File: src/rtl/cpu_regfile.sv
// Architectural register file: X,Y,A,PClo,PChi,Mlo,Mhi,SP with combinational write-through reads,
// hardware PC increment/load and SP push/pop with a registered wrap pulse.
module cpu_regfile #(
    parameter int                  DATA_W   = 8,
    parameter int                  NUM_RD   = 2,
    parameter logic [DATA_W-1:0]   SP_RESET = DATA_W'('hFF),
    parameter logic [2*DATA_W-1:0] PC_RESET = '0
) (
    input  logic                       clk,
    input  logic                       rst_n,
    input  logic                       we,
    input  logic [2:0]                 waddr,
    input  logic [DATA_W-1:0]          wdata,
    input  logic [3*NUM_RD-1:0]        raddr,
    output logic [DATA_W*NUM_RD-1:0]   rdata,
    input  logic                       pc_inc,
    input  logic                       pc_load,
    input  logic [2*DATA_W-1:0]        pc_load_val,
    input  logic [1:0]                 sp_op,
    output logic [2*DATA_W-1:0]        pc,
    output logic [DATA_W-1:0]          sp,
    output logic                       sp_wrap
);

    localparam logic [2:0] R_X    = 3'd0;
    localparam logic [2:0] R_Y    = 3'd1;
    localparam logic [2:0] R_A    = 3'd2;
    localparam logic [2:0] R_PCLO = 3'd3;
    localparam logic [2:0] R_PCHI = 3'd4;
    localparam logic [2:0] R_MLO  = 3'd5;
    localparam logic [2:0] R_MHI  = 3'd6;
    localparam logic [2:0] R_SP   = 3'd7;

    localparam logic [1:0] SP_PUSH = 2'b01;
    localparam logic [1:0] SP_POP  = 2'b10;

    localparam logic [2*DATA_W-1:0] PC_ONE = {{(2*DATA_W-1){1'b0}}, 1'b1};
    localparam logic [DATA_W-1:0]   SP_ONE = {{(DATA_W-1){1'b0}}, 1'b1};

    logic [DATA_W-1:0]   x_q, x_d, y_q, y_d, a_q, a_d, mlo_q, mlo_d, mhi_q, mhi_d;
    logic [2*DATA_W-1:0] pc_q, pc_d;
    logic [DATA_W-1:0]   sp_q, sp_d;
    logic                sp_wrap_q, sp_wrap_d;

    always_comb begin
        x_d   = x_q;
        y_d   = y_q;
        a_d   = a_q;
        mlo_d = mlo_q;
        mhi_d = mhi_q;
        if (we) begin
            case (waddr)
                R_X:     x_d   = wdata;
                R_Y:     y_d   = wdata;
                R_A:     a_d   = wdata;
                R_MLO:   mlo_d = wdata;
                R_MHI:   mhi_d = wdata;
                default: ;
            endcase
        end
    end

    // PC: full load beats a byte write, which beats the increment.
    always_comb begin
        pc_d = pc_q;
        if (pc_load) begin
            pc_d = pc_load_val;
        end else if (we && waddr == R_PCLO) begin
            pc_d[DATA_W-1:0] = wdata;
        end else if (we && waddr == R_PCHI) begin
            pc_d[2*DATA_W-1:DATA_W] = wdata;
        end else if (pc_inc) begin
            pc_d = pc_q + PC_ONE;
        end
    end

    // SP: a direct write wins over push/pop and never reports a wrap.
    always_comb begin
        sp_d      = sp_q;
        sp_wrap_d = 1'b0;
        if (we && waddr == R_SP) begin
            sp_d = wdata;
        end else if (sp_op == SP_PUSH) begin
            sp_d      = sp_q - SP_ONE;
            sp_wrap_d = (sp_q == '0);
        end else if (sp_op == SP_POP) begin
            sp_d      = sp_q + SP_ONE;
            sp_wrap_d = (sp_q == '1);
        end
    end

    always_ff @(posedge clk or negedge rst_n) begin
        if (!rst_n) begin
            x_q       <= '0;
            y_q       <= '0;
            a_q       <= '0;
            mlo_q     <= '0;
            mhi_q     <= '0;
            pc_q      <= PC_RESET;
            sp_q      <= SP_RESET;
            sp_wrap_q <= 1'b0;
        end else begin
            x_q       <= x_d;
            y_q       <= y_d;
            a_q       <= a_d;
            mlo_q     <= mlo_d;
            mhi_q     <= mhi_d;
            pc_q      <= pc_d;
            sp_q      <= sp_d;
            sp_wrap_q <= sp_wrap_d;
        end
    end

    for (genvar i = 0; i < NUM_RD; i++) begin : g_rd
        logic [2:0]        ra;
        logic [DATA_W-1:0] stored;

        assign ra = raddr[3*i +: 3];

        always_comb begin
            stored = '0;
            case (ra)
                R_X:    stored = x_q;
                R_Y:    stored = y_q;
                R_A:    stored = a_q;
                R_PCLO: stored = pc_q[DATA_W-1:0];
                R_PCHI: stored = pc_q[2*DATA_W-1:DATA_W];
                R_MLO:  stored = mlo_q;
                R_MHI:  stored = mhi_q;
                R_SP:   stored = sp_q;
            endcase
        end

        // Write-through so a reader in the same cycle sees the value being written.
        assign rdata[DATA_W*i +: DATA_W] = (we && waddr == ra) ? wdata : stored;
    end

    assign pc      = pc_q;
    assign sp      = sp_q;
    assign sp_wrap = sp_wrap_q;

endmodule

File: config.mk
export PLATFORM = asap7
export DESIGN_NAME = cpu_regfile
export DESIGN_NICKNAME = d
export VERILOG_FILES = /design/src/rtl/cpu_regfile.sv
export SDC_FILE = /design/constraint.sdc
export NUM_CORES = 1
export LEC_CHECK = 0
export BUFFER_PORTS_ARGS = -buffer_cell BUFx2_ASAP7_75t_R
export CAP_MARGIN = 15
export CORE_ASPECT_RATIO = 1.1
export CORE_MARGIN = 0.5
export CORE_UTILIZATION = 54
export CORNER = TC
export DETAILED_ROUTE_END_ITERATION = 8
export PLACE_DENSITY = 0.83
export SYNTH_ARGS = -nofsm -noshare
export SYNTH_HDL_FRONTEND = slang
export SYNTH_SLANG_ARGS = --single-unit
File: constraint.sdc
# times in ps, capacitances in fF
create_clock -name clk -period 407 [get_ports clk]
set_clock_uncertainty 20 [all_clocks]
set_input_delay 20.35 -clock clk [delete_from_list [all_inputs] [get_ports clk]]
set_output_delay 20.35 -clock clk [all_outputs]
set_load 1 [all_outputs]
# Word level (Yosys, flattened, before mapping)
# Cells that the tools add are included.
dict set report totals {
  reg_bits 65
  output_inout_bits 41
}
dict set report classes {
  n_addsub 3
  n_eq_ne 28
  muxes 16
  reduce_logical 19
}
# cell count
set ops {}
lappend ops {{$pmux 8 s8} 2}
lappend ops {{$mux 8} 9}
lappend ops {{$eq 3x3->1 const B} 12}
lappend ops {{$mux 16} 2}
lappend ops {{$eq 3x2->1 const B} 6}
lappend ops {{$add 16x1->16 const B} 1}
lappend ops {{$reduce_and 2->1} 7}
lappend ops {{$eq 3x1->1 const B} 3}
lappend ops {{$logic_not 3->1} 3}
lappend ops {{$reduce_bool 3->1} 3}
lappend ops {{$add 8x1->8 const B} 1}
lappend ops {{$eq 8x8->1 const B} 1}
lappend ops {{$logic_not 8->1} 1}
lappend ops {{$sub 8x1->8 const B} 1}
lappend ops {{$eq 3x3->1} 2}
lappend ops {{$logic_and 1x1->1} 5}
lappend ops {{$mux 1} 3}
lappend ops {{$ne 3x3->1 const B} 1}
lappend ops {{$eq 2x1->1 const B} 1}
lappend ops {{$eq 2x2->1 const B} 1}
lappend ops {{$ne 2x2->1 const B} 1}

# Longest topological paths before layout
# Gate-level depths: netlist (run 1).
dict set report depth {
  ltp_word 5
  mapped_depth 8
  ltp_nobuf 8
}

# Least setup slack after synthesis (run 1)
# No wires, ideal clock.
dict set report synth_path {
  kind {register -> register}
  startpoint {reg sp_q[1], in the netlist sp[1]}
  endpoint {reg sp_q[4], in the netlist sp[4]}
  setup_time_ps 19.2
  arrival_ps 277.3
  setup_slack_ps 90.5
  path_stages_with_launch 8
  n_path_buf 0
  path_cell_list {DFFASRHQNx1 INVx1 FAx1 NOR2x1 OA211x2 OA21x2 XNOR2x2 AO21x1}
}
dict set report synth_via {
  elab_chain_cells 4
  word_cells_on_any_way 5
}
# element line
set synth_lines {}
lappend synth_lines {{start: declaration} 42} ;# logic [DATA_W-1:0] sp_q, sp_d;
lappend synth_lines {{start signal: assignment} 109} ;# sp_q <= sp_d;
lappend synth_lines {{$add 8x1->8} 87} ;# sp_d = sp_q + SP_ONE;
lappend synth_lines {{$mux 8} 86} ;# end else if (sp_op == SP_POP) begin
lappend synth_lines {{$mux 8 (*)} 83} ;# end else if (sp_op == SP_PUSH) begin
lappend synth_lines {{$mux 8 (*)} 81} ;# if (we && waddr == R_SP) begin
# Mark *: on every way between the ends. The rest lies on a longest branch, timed or not. The select of a mux whose other input is x is not followed.
# A chain may end at the register's enable or synchronous reset.

# Worst setup path after layout (run 1)
dict set report layout_path {
  startpoint {reg pc_q[1], in the netlist pc[1]}
  endpoint {out rdata[9]}
}
dict set report layout_via {
  elab_chain_cells 2
}
# element line
set layout_lines {}
lappend layout_lines {{start: declaration} 41} ;# logic [2*DATA_W-1:0] pc_q, pc_d;
lappend layout_lines {{start signal: assignment} 108} ;# pc_q <= pc_d;
lappend layout_lines {{$pmux 8 s8} 122} ;# case (ra)
lappend layout_lines {{$mux 8} 135} ;# assign rdata[DATA_W*i +: DATA_W] = (we && waddr == ra) ? wdata : stored;
lappend layout_lines {{end: declaration} 15} ;# output logic [DATA_W*NUM_RD-1:0] rdata,
# Every way passes these cells.

==> summary.md, run 1 <==
| Metric | Value |
|---|---|
| Status | completed |
| Core footprint | 142.2 um2 |
| Nets@finish | 856 |
| Flop pwr share | 37.6% |
| Post-synth top area cell | DFFASRHQNx1 |
| Hold Violations, Final | 0 |
| Clock Latency Late Sink | 64 ps |
| Buffer and inverter count on the worst path | 1 |
| Maximum VDD drop | 2.389 mV |
| Layout cell share with drive strength beyond 1 | 39.24% |
| RSZ-0062 raised after global routing | false |
| # hold bufs at CTS | 72 |
| Setup-failing EPs final | 0 |
| Total congestion overflow | 0 |
| Internal Power | 0.4925 mW |
| Tot Pwr | 0.7889 mW |
| Post-CTS Setup Inserts | 0 |
| Post-synth top area share | 31.31% |
| Max stage delay cell, worst path | DFFASRHQNx1 |
| # IOs | 81 |
| Max-Cap Viols | 0 |
| Tot GR Track Use | 16.64% |
| Worst setup margin | 43.50 ps |
| Worst Hold Class | in -> reg |
| Clock root buffer | BUFx4 |
| Crit Path Class | reg -> out |
| Most Frequent Cell on Critical Path | OA211x2 |
| Post-DR wirelength/cell | 2.504 um |
| Net Sw Power | 0.2964 mW |
| Worst Setup End Kind | output port |
| Placer Congestion | 0.6464 |
| PostCTS Resize Cnt | 0 |
| Critical Path, Cell by Cell | AND2x2 -> AO21x1 -> OA211x2 -> OA211x2 -> AOI21x1 -> BUFx2 |
| Clock tree buffer depth | 2 |
| Detail Placement HPWL | 1580 um |
| 1st-iter DRT viols | 235 |
| Largest net degree at the start of global routing | 46 |
| Cell area after synthesis | 78.69 um2 |
| Dominant cells by area after synthesis | DFFASRHQNx1 (31%), AO21x1 (8.8%), OR3x1 (5.6%) |
| Combinational Power Share | 43.9% |
| Mapped Cells | 631 |
| CTS tree | done |
| Sequential-to-total area share from yosys stat | 31.31% |
| H-tree depth | 3 |
| First-pass DRT Iterations | 4 |
| WP data arrival | 323 ps |
| #FFs+latches synth | 65 |
| Rel. slew slack | 48.48% |
| Syn_area_per_cell | 0.1247 um2 |
| Hold slack | 5.934 ps |
| Fmax achieved | 2.751 GHz |
| Placed Cells incl. Taps | 824 |
| Vias | 7264 |
| DRT Wirelength | 2279 um |
| CP startpoint kind | flop |
| Final Cycle Share | 89.31% |
| First-pass GRT wire length | 3413 um |
| # rows | 46 |
| Synth warnings | 1 |
| DR vias/cell | 7.982 |
| Power per Cell Area | 8399 nW/um2 |
| Num CTS Buffers | 9 |
| Die area | 170.9 um2 |
| Clk slew on worst S/H paths | 22 ps |
| Crit path max-delay family | compound AO/OA/AOI/OAI gates |
| Net switching fraction of the power | 37.57% |
| Starting density of the core | 55.34% |
| Final Critical Period | 363.5 ps |
| Worst-Margin Slew | 164.9 ps |
| ANT cells | 0 |
| Req. time, crit path | 367 ps |
| Area grow syn2layout | 19.36% |
| DP Worst Slack | 67.64 ps |
| Pleak | 64.64 nW |
| Clock Sinks | 65 |
| Vias in the first global route | 6300 |
| Synth cell types | 39 |
| Clock Power Share | 18.4% |
| Setup TNS | 0 ps |
| Slowest stage delay, CP | 96 ps |
| Post-Layout Cell Count | 910 |
| Input/output buffers | 80 |
| Final max-slew violation count | 0 |
| Routed Antenna Nets | 0 |
| Die width | 12.51 um |
| Vert. Die Dim | 13.66 um |
| Remaining DRCs | 0 |
| Max FO, Critical Path | 8 |
| FILL cells | 743 |
==> routing by layer <==
layer | routed length (um) | global-route usage [%] | vias to the layer above
M7 | 0 | 0 | -
M6 | 8 | 0 | 0
M5 | 77 | 3.742 | 11
M4 | 368 | 5.301 | 120
M3 | 1137 | 33.80 | 807
M2 | 686 | 38.38 | 3791
M1 | - | - | 2535
==> final timing paths <==
kind	start	end	slack (ps)	cells after the start
hold reg to reg	y_q[0]	y_q[0]	56	2
hold / removal	pc_inc	pc[8]	6	4
setup / recovery	pc[1]	rdata[9]	44	6
setup reg to reg	sp[1]	sp[4]	65	7
min in group asynchronous	rst_n	y_q[5]	6	5
max in group asynchronous	rst_n	sp[6]	288	5
==> cells in the mapped netlist, drive strengths merged <==
cell and number:
AO21 79, DFFASRHQN 65, INV 54, BUF 53, OR3 50, NAND2 45
NOR2 40, AND2 36, OA21 36, OA211 24, AOI22 18, OR2 15
AOI21 14, AND3 12, XNOR2 10, OAI22 9, OA222 8, AND4 7
OR4 7, AND5 6, XOR2 6, AO32 5, OA22 5, AO22 4
NOR3 4, OAI21 4, OR5 4, AO221 3, OA33 2, AO211 1
AO31 1, AOI211 1, FA 1, OA31 1, TIEHI 1
==> cells by family after synthesis <==
| logic type | Yosys count | synth area share [%] |
|---|---|---|
| flip-flops | 65 | 31.31 |
| other | 1 | 0.05559 |
| XOR/XNOR | 16 | 3.280 |
| AND/OR/NAND/NOR | 226 | 26.13 |
| buffers and inverters | 107 | 8.134 |
| AO/OA/AOI/OAI | 215 | 30.83 |
| adder cells (fa/ha/maj) | 1 | 0.2594 |
==> final cells by class <==
cell class	instances	area [um2]	share of cell area, %
Clock inverter	1	0.07290	0.07762
Timing Repair Buffer	162	12.01	12.79
Clock buffer	13	1.706	1.816
Sequential cell	65	24.64	26.23
Multi-Input combinational cell	458	47.60	50.68
Inverter	54	2.362	2.515
Tap cell	92	2.683	2.856
Tie cell	65	2.843	3.027
==> power by group through the flow <==
stage,clock (mW),combinational [mW],sequential (mW)
global route,0.153,0.361,0.298
floorplan,0,0.283,0.265
detailed placement,0,0.327,0.297
finish,0.145,0.347,0.297
global placement,0,0.323,0.297
CTS,0.146,0.342,0.294
==> flip-flops by register name, summed over array words and instances, names as in the netlist <==
register,cells
a_q,8
x_q,8
sp_wrap,1
mlo_q,8
pc,16
mhi_q,8
sp,8
y_q,8
==> cells in the final DEF, fill, tap and decap left out, types with 2 or more instances in the layout <==
| cell | count |
|---|---|
| OR4x1 | 7 |
| AND3x1 | 12 |
| OAI22x1 | 9 |
| BUFx4 | 9 |
| BUFx3 | 9 |
| OAI21x1 | 4 |
| OA222x2 | 8 |
| OA33x2 | 2 |
| TIEHIx1 | 65 |
| AOI21x1 | 14 |
| BUFx2 | 152 |
| NOR3x1 | 4 |
| XOR2x2 | 6 |
| BUFx10 | 3 |
| OR3x1 | 50 |
| AND4x1 | 7 |
| OA211x2 | 24 |
| AND2x2 | 36 |
| OR2x2 | 15 |
| OA21x2 | 36 |
| XNOR2x2 | 9 |
| INVx1 | 54 |
| AND5x1 | 6 |
| OA22x2 | 5 |
| NOR2x1 | 40 |
| OR5x1 | 4 |
| AO21x1 | 79 |
| DFFASRHQNx1 | 65 |
| AO22x1 | 3 |
| AOI22x1 | 18 |
| AO221x1 | 3 |
| AO32x1 | 5 |
| NAND2x1 | 45 |
==> metrics by stage <==
step	utilization [%]	instance area (um2)
after floorplan	-	81.49
after global placement	61.12	86.90
after detailed placement	61.12	86.90
after CTS	66.06	93.92
after global routing	66.06	93.92
final	66.06	93.92
==> tightest hold or removal path: cells and delay by family <==
kind | cells | cell delay [ps]
AO/OA/AOI/OAI | 2 | 59
buffers and inverters | 1 | 15
AND/OR/NAND/NOR | 1 | 11
Power figures use the tool's default switching activity.
==> run 2, diff against run 1 <==
Clock period 407 ps to 381 ps, I/O delays scaled along.
==> run 2 against run 1 <==
  * Combinational power increased by 12%
  * Global-route usage increased by 0.73 points
  * Routed wire length increased by 3.7%
  * Cell area increased by 0.17%
  * Register-to-register slack got worse by 31 ps
  * Core utilization increased by 0.11 points
  * Clock power decreased by 16%
  * Setup slack got worse by 22 ps
  * Sequential power increased by 3%
  * Critical path type unchanged
  * Largest power group unchanged
==> summary.md, run 2 (synthesis results as in run 1) <==
| Metric | Value |
|---|---|
| Status | completed |
| Final Cycle Share | 94.42% |
| First-pass GRT wire length | 3559 um |
| Routed Antenna Nets | 0 |
| DR vias/cell | 8.148 |
| Pleak | 64.81 nW |
| Vert. Die Dim | 13.66 um |
| CP endpoint | rdata[5] |
| Grt M2 use | 39.18% |
| Worst-Margin Slew | 161.5 ps |
| Post-Layout Cell Count | 916 |
| Max FFs per register | 16 |
| Total congestion overflow | 0 |
| Placer Congestion | 0.6831 |
| Die width | 12.51 um |
| Clock Sinks | 65 |
| Area grow syn2layout | 19.57% |
| FILL cells | 696 |
| Post-CTS Setup Inserts | 0 |
| Setup-failing EPs final | 0 |
| Clock Latency Late Sink | 65 ps |
| Num CTS Buffers | 9 |
| Crit Path Class | reg -> out |
| Most common cell after layout, fill and taps aside | BUFx2 |
| 1st-iter DRT viols | 178 |
| Flop-to-flop setup slack | 34 ps |
| Die area | 170.9 um2 |
| Setup TNS | 0 ps |
| H-tree depth | 3 |
| DRT Wirelength | 2363 um |
| Worst Hold Class | in -> async |
| Layout cell share with drive strength beyond 1 | 39.68% |
| Rel. slew slack | 49.53% |
| First-pass DRT Iterations | 4 |
| Post-layout util | 66.17% |
| CTS tree | done |
| Gr busiest metal | M2 |
| Launch point of the worst path | sp[5] |
| Grt M3 use | 34.83% |
| Maximum VDD drop | 3.031 mV |
| Commonest non-fill, non-tap cells in the layout | BUFx2 (153), AO21x1 (79), DFFASRHQNx1 (65), TIEHIx1 (65), INVx1 (54) |
| WP data arrival | 321 ps |
| Clk slew on worst S/H paths | 20 ps |
| R2R Path End | pc[10] |
| Final max-slew violation count | 0 |
| Input/output buffers | 80 |
| Tot GR Track Use | 17.37% |
| Power per Cell Area | 8683 nW/um2 |
| Detail Placement HPWL | 1622 um |
| Worst r2r path cells | 6 |
| Core footprint | 142.2 um2 |
| RSZ-0062 raised after global routing | false |
| Vias | 7464 |
| Req. time, crit path | 342 ps |
| ANT cells | 0 |
| Final Critical Period | 359.7 ps |
| Remaining DRCs | 0 |
| Vias in the first global route | 6643 |
| Critical R2R Launch | pc[0] |
| Max FO, Critical Path | 7 |
| Clock tree buffer depth | 2 |
| # IOs | 81 |
| Hold slack | 1.163 ps |
| Max-Cap Viols | 0 |
| Largest net degree at the start of global routing | 46 |
| Placed Cells incl. Taps | 832 |
| Fmax achieved | 2.780 GHz |
| Grt M4 use | 5.540% |
| Post-DR wirelength/cell | 2.580 um |
| Nets@finish | 864 |
| Worst Setup End Kind | output port |
| Starting density of the core | 55.34% |
| Hold Violations, Final | 0 |
| # rows | 46 |
| Clock root buffer | BUFx4 |
| CP startpoint kind | flop |
run 2: cell count changes in the layout (fill, tap and decap cells not counted), sizes merged:
cell	change
BUF	+6
run 2: power breakdown:
part	switching (mW)	internal (mW)
clock network	0.0677	0.0547
logic	0.179	0.208
registers	0.0695	0.238
run 2: routing by layer:
layer,wire [um],up-vias
M1,-,2549
M2,689,3896
M3,1163,881
M4,394,134
M5,107,4
M6,7,0
M7,0,-
run 2: critical path, cell delays in order (launching register included):
cell         delay, ps
DFFASRHQNx1         91
AND2x2              38
AO21x1              22
OA222x2             30
OA211x2             37
AOI21x1             14
BUFx2               22
run 2: how the worst min path moves through the flow:
stage / start / endpoint / slack [ps] / depth (start not counted)
final: rst_n / mlo_q[1] / 1 / 5
after global routing: pc_inc / pc[8] / 1 / 4
after CTS: pc_inc / pc[9] / 2 / 4
after detailed placement: rst_n / mlo_q[3] / 23 / 1
after global placement: rst_n / mlo_q[3] / 23 / 1
after floorplan: rst_n / sp[0] / -28 / 0
run 2: layout make-up:
class	instances	area, um2	area share, %
inverters	54	2.362	2.510
flip-flops and latches	65	24.64	26.19
repair buffers	170	12.71	13.51
multi-input cells	458	47.60	50.60
tie cells	65	2.843	3.022
well taps	92	2.683	2.851
clock buffers	11	1.166	1.240
clock inverters	1	0.07290	0.07748
run 2: repair_timing:
item,4_1_cts,5_1_grt
hold buffers,72,0
resized for setup,0,0
setup endpoints to repair,0,0
endpoints found under the hold margin,78,0
run 2: per-stage QoR:
step | cell area, um2 | setup WS, ps | power (mW)
6_report | 94.08 | 21.27 | 0.8169
5_1_grt | 94.08 | 14.70 | 0.8386
4_1_cts | 94.08 | 24.34 | 0.8065
3_5_place_dp | 87.60 | 57.29 | 0.6725
3_3_place_gp | 87.60 | 65.65 | 0.6680
2_1_floorplan | 81.49 | 64.48 | 0.5848
==> run 3, diff against run 2 <==
Settings changed: CELL_PAD_IN_SITES_DETAIL_PLACEMENT set to 1, CELL_PAD_IN_SITES_GLOBAL_PLACEMENT set to 1, CORE_UTILIZATION 54 to 47, PLACE_DENSITY 0.83 to 0.9.
Clock period 381 ps to 380 ps, I/O delays scaled along.
==> run 3 against run 2 <==
  * Via count is 0.36% higher
  * First-iteration DRC count did not move
  * Core utilization shrank 8.9 points
  * Routed wire length grew 12%
  * Register-to-register slack is essentially flat
  * Critical path depth unchanged
==> summary.md, run 3 (synthesis results as in run 1) <==
| Metric | Value |
|---|---|
| Clock Sinks | 65 |
| Worst Hold Class | in -> reg |
| Max-Cap Viols | 0 |
| Rel. slew slack | 47.85% |
| Starting density of the core | 47.55% |
| DR vias/cell | 8.072 |
| Hold Violations, Final | 0 |
| Detail Placement HPWL | 1826 um |
| Largest net degree at the start of global routing | 23 |
| Post-Layout Cell Count | 928 |
| Final Critical Period | 363.3 ps |
| First-pass GRT wire length | 3884 um |
| Placer Congestion | 0.6811 |
| Num CTS Buffers | 9 |
| Worst-Margin Slew | 166.9 ps |
| Footprint of the multi-input gates | 47.60 um2 |
| Pleak | 65.29 nW |
| Most common cell after layout, fill and taps aside | BUFx2 |
| Register area | 24.64 um2 |
| ANT cells | 0 |
| 1st-iter DRT viols | 178 |
| DRT Wirelength | 2638 um |
| Maximum VDD drop | 2.155 mV |
| Post-layout util | 57.26% |
| Routed Antenna Nets | 0 |
| Power per Cell Area | 9032 nW/um2 |
| CTS tree | done |
| Status | completed |
| PostCTS Resize Cnt | 0 |
| Layout cell share with drive strength beyond 1 | 39.98% |
| WP data arrival | 324 ps |
| Crit Path Class | reg -> out |
| First-pass DRT Iterations | 4 |
| Setup TNS | 0 ps |
| Total congestion overflow | 0 |
| FILL cells | 1294 |
| Hold slack | 4.035 ps |
| Clk slew on worst S/H paths | 24 ps |
| Final instance area | 94.76 um2 |
| Clock Latency Late Sink | 65 ps |
| Placed Cells incl. Taps | 840 |
| # IOs | 81 |
| Vert. Die Dim | 14.57 um |
| Vias in the first global route | 6982 |
| Die area | 194.3 um2 |
| RSZ-0062 raised after global routing | false |
| Nets@finish | 864 |
| Max FO, Critical Path | 8 |
| Req. time, crit path | 341 ps |
| CP startpoint kind | flop |
| Setup-failing EPs final | 0 |
| Post-DR wirelength/cell | 2.843 um |
| Input/output buffers | 80 |
| Placed cell area | 87.77 um2 |
| Final max-slew violation count | 0 |
| Final Cycle Share | 95.60% |
| Max FFs per register | 16 |
| Vias | 7491 |
| H-tree depth | 3 |
| Clock root buffer | BUFx4 |
| Post-CTS Setup Inserts | 0 |
| Area grow syn2layout | 20.42% |
| # rows | 50 |
| Die width | 13.34 um |
| Core footprint | 165.5 um2 |
| Fmax achieved | 2.753 GHz |
| Tot GR Track Use | 16.61% |
| Worst Setup End Kind | output port |
| Remaining DRCs | 0 |
| Commonest non-fill, non-tap cells in the layout | BUFx2 (154), AO21x1 (79), DFFASRHQNx1 (65), TIEHIx1 (65), INVx1 (54) |
| Clock tree buffer depth | 2 |
==> run 3: changes by cell type in the layout (fill, tap and decap cells not counted), sizes merged <==
cell  delta
INV      +2
BUF      +2
==> run 3: path summary, 6_finish.rpt <==
kind                                  from  endpoint  slack [ps]  cells after the start
max                                  pc[1]  rdata[9]          17                      6
max reg2reg                          pc[3]    pc[10]          35                      6
min in group asynchronous            rst_n  mhi_q[7]           9                      5
min reg2reg                         y_q[0]    y_q[0]          58                      2
min                        pc_load_val[14]    pc[14]           4                      6
max in group asynchronous            rst_n     sp[7]         257                      5
==> run 3: report_power, final <==
part / switching [mW] / total [mW] / internal (mW)
registers: 0.0714 / 0.309 / 0.238
logic: 0.185 / 0.394 / 0.209
clock network: 0.0798 / 0.153 / 0.0732
total: 0.336 / 0.856 / 0.520
==> run 3: layout make-up <==
type	instances	area share, %
Multi-Input combinational cell	458	50.24
Sequential cell	65	26.00
Clock inverter	3	0.2770
Timing Repair Buffer	170	13.36
Tap cell	100	3.077
Tie cell	65	3.000
Clock buffer	13	1.554
Inverter	54	2.493
==> run 3: through the flow <==
stage               worst slack [ps]  total power, mW
CTS                            17.45           0.8478
floorplan                      63.48           0.5863
global route                   7.167           0.8772
finish                         16.71           0.8559
global placement               57.40           0.6730
detailed placement             46.75           0.6816
==> run 3: layer usage <==
metal / global-route usage (%) / vias up / wire (um)
M5: 4.828 / 2 / 101
M3: 36.61 / 784 / 1390
M7: 0 / - / 0
M4: 3.765 / 120 / 364
M6: 0 / 0 / 1
M1: - / 2553 / -
M2: 35.27 / 4032 / 779
==> run 3: timing repair <==
| action | in CTS | in global routing |
|---|---|---|
| endpoints found under the setup margin | 0 | 0 |
| endpoints found under the hold margin | 80 | 0 |
| hold buffers | 72 | 0 |
==> run 3: worst max-delay path: stages, from the launching register on <==
cell and delay, ps:
DFFASRHQNx1 94, AND2x2 39, AO21x1 25, OA211x2 32, OA211x2 33, AOI21x1 13, BUFx2 20
